## config.mk

```make
export PLATFORM = ihp-sg13g2
export DESIGN_NAME = phase_diff_avg
export DESIGN_NICKNAME = d
export VERILOG_FILES = /design/src/rtl/phase_diff_avg.sv
export SDC_FILE = /design/constraint.sdc
export NUM_CORES = 1
export LEC_CHECK = 0
export ABC_AREA = 1
export BUFFER_PORTS_ARGS = -buffer_cell sg13g2_buf_2
export CORE_UTILIZATION = 57
export DETAILED_ROUTE_END_ITERATION = 7
export HOLD_SLACK_MARGIN = 0.03
export PLACE_DENSITY = 0.8
export RECOVER_POWER = 50
export SYNTH_ARGS = -nofsm -noshare
export SYNTH_HDL_FRONTEND = slang
export SYNTH_SLANG_ARGS = --single-unit
export TNS_END_PERCENT = 20
```

## constraint.sdc

```tcl
create_clock -name clk -period 5 [get_ports clk]
set_input_delay 0.75 -clock clk [delete_from_list [all_inputs] [get_ports clk]]
set_output_delay 0.75 -clock clk [all_outputs]
set_load 0.1 [all_outputs]
```

## src/rtl/phase_diff_avg.sv

```systemverilog
// Mean phase step estimator: averages 2^LOG2N wrapped phase differences per result.
// Each result is held on a valid/ready source port until the consumer takes it.
module phase_diff_avg #(
  parameter int LOG2N = 4
) (
  input  logic        clk,
  input  logic        rst_n,
  input  logic        sink_valid,
  output logic        sink_ready,
  input  logic [15:0] sink_phase,
  input  logic        sink_clear,
  output logic        source_valid,
  input  logic        source_ready,
  output logic [15:0] source_freq
);

  localparam int ACC_W = 16 + LOG2N;

  typedef enum logic [0:0] {
    EMPTY = 1'b0,
    RUN   = 1'b1
  } state_t;

  // Difference of two Q3.13 phases, folded back into [-pi, pi]; +/-pi pass unchanged.
  function automatic logic [15:0] wrap_diff(input logic [15:0] cur, input logic [15:0] prev);
    logic signed [16:0] d;
    d = $signed({cur[15], cur}) - $signed({prev[15], prev});
    if (d > 17'sd25736) begin
      d = d - 17'sd51472;
    end else if (d < -17'sd25736) begin
      d = d + 17'sd51472;
    end else begin
      d = d;
    end
    return d[15:0];
  endfunction

  state_t                    state_r, state_s;
  logic [15:0]               ref_r, ref_s;
  logic signed [ACC_W-1:0]   acc_r, acc_s;
  logic [LOG2N-1:0]          cnt_r, cnt_s;
  logic                      valid_r, valid_s;
  logic [15:0]               freq_r, freq_s;
  logic                      accept_s;
  logic [15:0]               diff_s;
  logic signed [ACC_W-1:0]   acc_sum_s;

  assign sink_ready   = ~valid_r | source_ready;
  assign source_valid = valid_r;
  assign source_freq  = freq_r;
  assign accept_s     = sink_valid & sink_ready;
  assign diff_s       = wrap_diff(sink_phase, ref_r);
  assign acc_sum_s    = acc_r + $signed({{LOG2N{diff_s[15]}}, diff_s});

  // Next-state: clear/reference handling, accumulation and result load.
  always_comb begin
    state_s = state_r;
    ref_s   = ref_r;
    acc_s   = acc_r;
    cnt_s   = cnt_r;
    freq_s  = freq_r;
    if (valid_r && source_ready) begin
      valid_s = 1'b0;
    end else begin
      valid_s = valid_r;
    end

    if (accept_s && sink_clear) begin
      // A clear with a coincident sample restarts with that sample as reference.
      state_s = RUN;
      ref_s   = sink_phase;
      acc_s   = '0;
      cnt_s   = '0;
    end else if (sink_clear) begin
      state_s = EMPTY;
      acc_s   = '0;
      cnt_s   = '0;
    end else if (accept_s) begin
      ref_s = sink_phase;
      case (state_r)
        EMPTY: begin
          state_s = RUN;
          acc_s   = '0;
          cnt_s   = '0;
        end
        RUN: begin
          if (cnt_r == {LOG2N{1'b1}}) begin
            // Floor division by N is the arithmetic-shift slice of the final sum.
            freq_s  = acc_sum_s[LOG2N+15:LOG2N];
            valid_s = 1'b1;
            acc_s   = '0;
            cnt_s   = '0;
          end else begin
            acc_s = acc_sum_s;
            cnt_s = cnt_r + LOG2N'(1);
          end
        end
        default: begin
          state_s = EMPTY;
          acc_s   = '0;
          cnt_s   = '0;
        end
      endcase
    end else begin
      state_s = state_r;
    end
  end

  // State and output registers with asynchronous reset.
  always_ff @(posedge clk or negedge rst_n) begin
    if (!rst_n) begin
      state_r <= EMPTY;
      ref_r   <= 16'h0000;
      acc_r   <= '0;
      cnt_r   <= '0;
      valid_r <= 1'b0;
      freq_r  <= 16'h0000;
    end else begin
      state_r <= state_s;
      ref_r   <= ref_s;
      acc_r   <= acc_s;
      cnt_r   <= cnt_s;
      valid_r <= valid_s;
      freq_r  <= freq_s;
    end
  end

endmodule

```

==> run metrics, run 1 <==
clock slew at reported path FFs=~30 ps; total negative slack=0 ps; Post-Syn Area per Cell=roughly 13 sq um; Final nets=671; Core Rows=29; most common cell in the netlist=nand2_1; measured slew at the worst slew-check pin=378.1 ps; GRT Residual Overflow=0; worst min path class=reg -> reg; Hold WS=around 300 ps; initial antenna violation count=0; Metal2 wire length=slightly below 7 mm; Placed Instance Area=approximately 8000 sq um; tapcell count=0; PwrDens=~200 nW/um^2; Post-DP HPWL=between 9 and 10 mm; H-tree Lvls=4; GRT Overall Usage=under 10%; ANT nets after route=0; TritonCTS clock tree=built; Post-synth top cells=nand2_1, inv_1, dfrbpq_1; Port Buffer Count=38; initial core utilization=about 60%; number of global-route vias before repair=around 3800; final count of negative-setup-slack endpoints=0; critical path's most frequent cell=nand2_2; ANT cells=0; largest net degree at the start of global routing=17; Slew Limit Headroom=a little over four fifths; sinks on the clock net=58; post_cts resized=0; root buffer cell=buf_4; final period utilization=around 77%; register bit total from synthesis=58; WL/cell=18.68 microns; failing checks=fanout limit; DR pass1 iterations=5; CP peak stage delay=around 250 ps; cell area after layout=between 8000 and 9000 sq um; Metal3 wire len=4.998 mm; Synth cell types=30; Final Slew Violations=0; worst-skew pair later-pin latency=340 ps; Ys Warns=1; Core Area=between 10000 and 15000 sq um; DRT Wirelength=between 10 and 15 mm; CP endpoint kind=flip-flop; vias per inst=roughly 5.6; vias=about 3700; max-cap violation count=0; WL Metal4=just under 300 microns; Core Util, Final=roughly two thirds; DRC Markers=0; RePlAce Congestion=approximately 0.47; Clock Path Buffers=2; RSZ-0062 raised after global routing=false; first-pass GRT wire length=a little over 20 mm; Synth top area share=37.83%; Critical Path AT=between 4000 and 5000 ps; CP Launch Type=input port; cells after synthesis=approximately 580; LEAKAGE=approximately 300 nW; Fmax achieved=around 260 MHz; TritonCTS Buffers=17; CTS Hold Bufs=0; share of cells above drive strength 1=about 15%; sequential-to-total area share from yosys stat=between 30 and 40%; Period minus WS final=between 3000 and 4000 ps; status=finished with violations; crit-path max FO=8; kind of critical path=in -> reg; synth top area cells=dfrbpq_1, nand2_1, xnor2_1; WP buf/inv=1; Synth Flop Type=dfrbpq_1; drt initial violations=237; Peak VDD IR=between 2000 and 3000 uV; Mapped Area=approximately 7500 sq um; Die ar.=~22000 sq um; Layout Skew=about 10 ps; final hold vios=0; syn nets=a little over 600; Post CTS Setup Buffer Count=0; Die H=149.8 microns; CP top delay family=simple AND/OR/NAND/NOR gates; CP max-delay cell=xnor2_1; IO Pins=39; die width=approximately 150 microns; top cell type by total area after synthesis=dfrbpq_1; Power Total=roughly 1.6 mW; max-fanout violation count=1; area growth from synthesis to layout=10.82%; Critical Path RT=5210 ps
[where the power goes]
group	switching (mW)	internal (mW)
Clock	0.137	0.244
Sequential	0.0190	0.694
Combinational	0.335	0.212
Total	0.491	1.15
[worst min-delay path: cells and delay by family (launching register included)]
family           cells  cell delay, ps
flip-flops           1             180
AO/OA/AOI/OAI        1              50
AND/OR/NAND/NOR      1              40
[layout make-up]
| type | instances | area [sq um] |
|---|---|---|
| fill | 680 | 4199 |
| multi-input combinational | 443 | 4164 |
| sequential | 58 | 2841 |
| timing repair buffer | 57 | 480.8 |
| inverter | 73 | 413.7 |
| clock buffer | 17 | 391.9 |
| clock inverter | 6 | 32.66 |
[registers in the layout, indices dropped and copies added (netlist names)]
signal,count
state_r,1
source_valid,1
cnt_r,4
ref_r,16
source_freq,16
acc_r,20
[stage by stage]
step	cells	worst slack, ps
3_3_place_gp	631	958.0
5_1_grt	654	687.0
2_1_floorplan	584	1458
4_1_cts	654	1190
6_report	654	1147
3_5_place_dp	631	853.0
[cell usage in the layout, fill, tap and decap left out, types with 28 or more instances in the layout]
cell type,count
a21oi_1,28
dfrbpq_1,58
nand2_2,34
nand2_1,124
buf_2,37
o21ai_1,44
xnor2_1,34
inv_1,74
nor2_1,55
nand3_1,39
[cells by family (layout without fill, tap and decap cells)]
group,after synthesis,after routing,synth area share (%)
XOR/XNOR,46,46,8.889
AND/OR/NAND/NOR,307,307,33.89
buffers and inverters,83,153,6.739
multiplexers,12,12,2.899
AO/OA/AOI/OAI,78,78,9.758
flip-flops,58,58,37.83
[worst paths after layout]
| path | startpoint | to | slack, ps | depth (start not counted) |
|---|---|---|---|---|
| worst max-delay path | sink_phase[0] | acc_r[17]$_DFFE_PN0P_ | 1150 | 37 |
| worst min-delay path | cnt_r[3]$_DFFE_PN0P_ | cnt_r[3]$_DFFE_PN0P_ | 300 | 2 |
| worst max register to register | ref_r[0]$_DFFE_PN0P_ | acc_r[17]$_DFFE_PN0P_ | 1400 | 37 |
| worst min register to register | cnt_r[3]$_DFFE_PN0P_ | cnt_r[3]$_DFFE_PN0P_ | 300 | 2 |
| max in group asynchronous | rst_n | acc_r[10]$_DFFE_PN0P_ | 3530 | 4 |
| min in group asynchronous | rst_n | state_r$_DFFE_PN0P_ | 720 | 1 |
[layer usage]
| layer | vias to the layer above | track usage (%) | part of all wire, % |
|---|---|---|---|
| Metal1 | 2024 | - | - |
| Metal2 | 1575 | 20.80 | 56 |
| Metal3 | 49 | 12.22 | 41 |
| Metal4 | 2 | 0 | 2.4 |
| Metal5 | - | 0 | 0.43 |
Note: power is estimated with default switching activity, not from simulation.
==> run 2: changes to the inputs <==
- CORE_UTILIZATION: 57 -> 55
- PLACE_DENSITY: 0.8 -> 0.81
- clock period: 5 -> 3.1 ns (I/O delays scaled with it)
==> run metrics, run 2 (synthesis results as in run 1) <==
final hold vios=0; initial core utilization=a little under three fifths; number of global-route vias before repair=~4300; cell area after layout=between 9000 and 10000 sq um; RSZ-0062 raised after global routing=true; tapcell count=0; worst-skew pair later-pin latency=between 300 and 400 ps; WP buf/inv=9; sinks on the clock net=58; WL/cell=~18 microns; CP Launch Type=flip-flop; fill cell count=about 610; Metal2 wire length=about 8.5 mm; Power Total=2.992 mW; H-tree Lvls=4; Peak VDD IR=approximately 7000 uV; CP max-delay cell=dfrbpq_2; PwrDens=307.6 nW/um^2; GRT Overall Usage=8.924%; Die ar.=approximately 23000 sq um; Metal3 wire len=roughly 5.5 mm; vias=approximately 4500; first-pass GRT wire length=24.65 mm; GRT Residual Overflow=0; pre-CTS setup slack=-589.7 ps; ANT nets after route=0; RePlAce Congestion=0.4640; largest net degree at the start of global routing=17; LEAKAGE=about 280 nW; root buffer cell=buf_4; max reg flops=20; Clock Path Buffers=2; CP peak stage delay=around 190 ps; worst min path class=reg -> reg; clock slew at reported path FFs=~30 ps; critical path's most frequent cell=nand2_2; Core Rows=30; final cell count without fillers=between 800 and 900; Critical Path RT=3300 ps; Fmax achieved=287.5 MHz; WL Metal4=953 microns; DRC Markers=0; TritonCTS clock tree=built; Slew Limit Headroom=roughly 90%; drt initial violations=310; Max Used Layer=Metal5; kind of critical path=reg -> reg; crit-path max FO=4; Final nets=roughly 850; die width=151.9 microns; final setup margin=-378.8 ps; ANT cells=0; Port Buffer Count=38; DRT Wirelength=~15 mm; CP endpoint kind=flip-flop; TritonCTS Buffers=17; CP top delay family=simple AND/OR/NAND/NOR gates; Layout Skew=about 3.3 ps; Die H=between 150 and 200 microns; status=finished with violations; measured slew at the worst slew-check pin=around 270 ps; max-fanout violation count=1; Hold WS=295.8 ps; DR pass1 iterations=5; failing checks=fanout limit, setup timing; most flop-heavy register=acc_r; Period minus WS final=3479 ps; share of cells above drive strength 1=16.00%; vias per inst=around 5.5; commonest non-fill, non-tap cell in the layout=buf_1; Cells after DPL=765; max-cap violation count=0; final count of negative-setup-slack endpoints=18; IO Pins=39; area growth from synthesis to layout=29.49%; Core Area=13170 sq um; commonest non-fill, non-tap cells in the layout=buf_1, nand2_1, inv_1, nand2_2, dfrbpq_1; Final Slew Violations=0; final period utilization=112.2%; Critical Path AT=between 3000 and 4000 ps; Post-DP HPWL=roughly 11 mm; Placed Instance Area=just under 9000 sq um; initial antenna violation count=0
[run 2: area by class of cell]
type / count / area, sq um / area share (%)
multi-input cells: 443 / 4273 / 43.93
flip-flops and latches: 58 / 2845 / 29.25
repair buffers: 234 / 1771 / 18.21
inverters: 73 / 413.7 / 4.253
clock buffers: 17 / 391.9 / 4.029
clock inverters: 6 / 32.66 / 0.3358
[run 2: metrics by stage]
stage	util [%]	setup TNS (ps)
2_1_floorplan	-	-884.3
3_3_place_gp	67.42	-4225
3_5_place_dp	67.42	-7657
4_1_cts	72.63	-1253
5_1_grt	73.84	-11000
6_report	73.84	-4987
[run 2: per-layer routing]
layer   track usage [%]  up-vias
Metal1                -     2379
Metal2            25.18     1963
Metal3            12.08      188
Metal4          0.09819        2
Metal5                0        -
[run 2: worst register-to-register path: cells and delay by family, from the launching register on]
kind	cells	stage delay, ps
simple gates	29	2030
compound gates	3	290
xor+xnor	2	250
buf+inv	9	590
flops	1	190
[run 2: final timing paths]
path                                              from                           to  slack, ps  depth (start not counted)
hold reg to reg            source_freq[12]$_DFFE_PN0P_  source_freq[12]$_DFFE_PN0P_        300                          2
hold / removal             source_freq[12]$_DFFE_PN0P_  source_freq[12]$_DFFE_PN0P_        300                          2
setup reg to reg                  ref_r[1]$_DFFE_PN0P_        acc_r[13]$_DFFE_PN0P_       -380                         43
max in group asynchronous                        rst_n        ref_r[13]$_DFFE_PN0P_       1920                          4
min in group asynchronous                        rst_n         cnt_r[1]$_DFFE_PN0P_        390                          1
setup / recovery                  ref_r[1]$_DFFE_PN0P_        acc_r[13]$_DFFE_PN0P_       -380                         43
[run 2: power breakdown]
group	total [mW]	switching, mW	internal, mW
combinational	1.22	0.672	0.548
sequential	1.15	0.0330	1.12
clock	0.619	0.225	0.394
[run 2: timing repair]
item                                    CTS  global route
hold buffers                              0             0
resized for setup                        21            12
pin swaps                                24            20
setup buffers                            26            17
endpoints found under the setup margin   12            23
==> run 3: changes to the inputs <==
- CELL_PAD_IN_SITES_DETAIL_PLACEMENT: unset -> 1
- CELL_PAD_IN_SITES_GLOBAL_PLACEMENT: unset -> 1
- CORE_UTILIZATION: 55 -> 42
- CTS_BUF_LIST: unset -> sg13g2_buf_4 sg13g2_buf_8 sg13g2_buf_16
- PLACE_DENSITY: 0.81 -> 0.8
==> run metrics, run 3 (synthesis results as in run 1) <==
crit-path max FO=4; TritonCTS Buffers=17; max-fanout violation count=1; worst r2r src=ref_r[1]$_DFFE_PN0P_; ANT nets after route=0; reg2reg setup slack=-700 ps; Post-DP HPWL=13.47 mm; Core Area=between 15000 and 20000 sq um; final count of negative-setup-slack endpoints=25; IO Pins=39; tapcell count=0; clock slew at reported path FFs=approximately 30 ps; Die H=~170 microns; Fmax achieved=between 200 and 300 MHz; final setup margin=-699.8 ps; vias=approximately 4900; Power Total=~3.6 mW; GRT Residual Overflow=0; Metal3 GRT Util=between 10% and 20%; end of the critical path=source_freq[15]$_DFFE_PN0P_; DR pass1 iterations=5; most flop-heavy register=acc_r; Layout Skew=around 34 ps; PwrDens=357.3 nW/um^2; DRC Markers=0; Final Slew Violations=0; Critical Path AT=4150 ps; vias per inst=just under 6; drt initial violations=around 270; Hold WS=193.9 ps; CP Launch Type=flip-flop; kind of critical path=reg -> reg; Critical R2R Capture=source_freq[15]$_DFFE_PN0P_; Peak VDD IR=4169 uV; ANT cells=0; CP startpoint=ref_r[1]$_DFFE_PN0P_; max reg flops=20; measured slew at the worst slew-check pin=400.2 ps; TritonCTS clock tree=built; initial core utilization=roughly 43%; commonest non-fill, non-tap cell in the layout=buf_1; RSZ-0062 raised after global routing=true; WL/cell=~26 microns; commonest non-fill, non-tap cells in the layout=buf_1, nand2_1, inv_1, nand2_2, dfrbpq_1; sinks on the clock net=58; Critical Path RT=3450 ps; worst min path class=in -> reg; final hold vios=0; Slew Limit Headroom=84.04%; status=finished with violations; GRT Overall Usage=approximately 10%; Die ar.=around 28000 sq um; RePlAce Congestion=roughly 0.47; failing checks=fanout limit, setup timing; H-tree Lvls=4; Metal2 Use GR=between 20 and 30%; root buffer cell=buf_4; share of cells above drive strength 1=about 18%; number of global-route vias before repair=between 4000 and 5000; Port Buffer Count=38; Core Util, Final=a little under three fifths; LEAKAGE=425.7 nW; CP peak stage delay=between 200 and 250 ps; grt Metal4 use=less than 1%; final period utilization=122.6%; Final nets=approximately 840; Core Rows=35; max-cap violation count=0; worst-skew pair later-pin latency=480 ps; area growth from synthesis to layout=34.47%; initial antenna violation count=0; Most Crowded Layer GR=Metal2; DRT Wirelength=between 20 and 25 mm; die width=around 170 microns; CP max-delay cell=nand3_1; reg2reg path depth=between 40 and 50; critical path's most frequent cell=nand2_2; Period minus WS final=roughly 3800 ps; Clock Path Buffers=2; first-pass GRT wire length=around 32 mm; CP endpoint kind=flip-flop; largest net degree at the start of global routing=17
-- run 3: cell types whose count changed in the layout (fill, tap and decap cells not counted), moves of 3 or more --
cell	previous run	this run
a21oi_1	27	21
buf_1	194	187
buf_2	40	43
a21oi_2	2	8
buf_8	16	0
buf_16	0	16
-- run 3: worst max-delay path, delay by kind of cell, from the launching register on --
kind,cells,cell delay [ps]
AOI/OAI and AO/OA,4,440
and+or+nand+nor,33,2520
DFF,1,190
xor gates and xnor gates,1,170
buffers and inverters,4,360
-- run 3: power by group --
group	switching (mW)	total [mW]	internal (mW)
logic	0.790	1.34	0.546
clock network	0.318	1.12	0.798
registers	0.0377	1.16	1.12
-- run 3: through the flow --
step           std cells  TNS, ps  cell area, sq um  worst slack (ps)
5_1_grt              827   -17680             10100             -1028
4_1_cts              824    -3306              9968            -303.0
6_report             827   -10160             10100            -699.8
3_3_place_gp         776    -4003              8965            -359.6
3_5_place_dp         776    -7947              8965            -621.8
2_1_floorplan        584   -884.3              7519            -148.6
-- run 3: timing repair --
action | 4_1_cts | 5_1_grt
cloned | 0 | 0
gates resized for setup | 14 | 29
setup buffers | 25 | 18
setup endpoints to repair | 17 | 30
endpoints found under the hold margin | 0 | 0
hold buffers | 0 | 0
pin swaps | 6 | 25
-- run 3: final cells by class --
class | count | area [sq um]
clock buffer | 17 | 740.3
clock inverter | 6 | 32.66
fill | 1347 | 7553
inverter | 73 | 413.7
multi-input combinational | 443 | 4322
sequential | 58 | 2845
timing repair buffer | 230 | 1747
-- run 3: per-layer routing --
layer,wire length (microns),up-vias
Metal2,12390,2305
Metal5,53,-
Metal3,7120,232
Metal4,1744,6
Metal1,-,2379
-- run 3: worst min-delay path by stage --
stage / from / to / slack (ps) / depth (start not counted)
floorplan: cnt_r[3]$_DFFE_PN0P_ / cnt_r[3]$_DFFE_PN0P_ / 270 / 2
global placement: cnt_r[3]$_DFFE_PN0P_ / cnt_r[3]$_DFFE_PN0P_ / 280 / 2
detailed placement: cnt_r[3]$_DFFE_PN0P_ / cnt_r[3]$_DFFE_PN0P_ / 280 / 2
CTS: sink_phase[12] / ref_r[12]$_DFFE_PN0P_ / 190 / 3
global route: sink_phase[12] / ref_r[12]$_DFFE_PN0P_ / 150 / 3
finish: sink_phase[12] / ref_r[12]$_DFFE_PN0P_ / 190 / 3
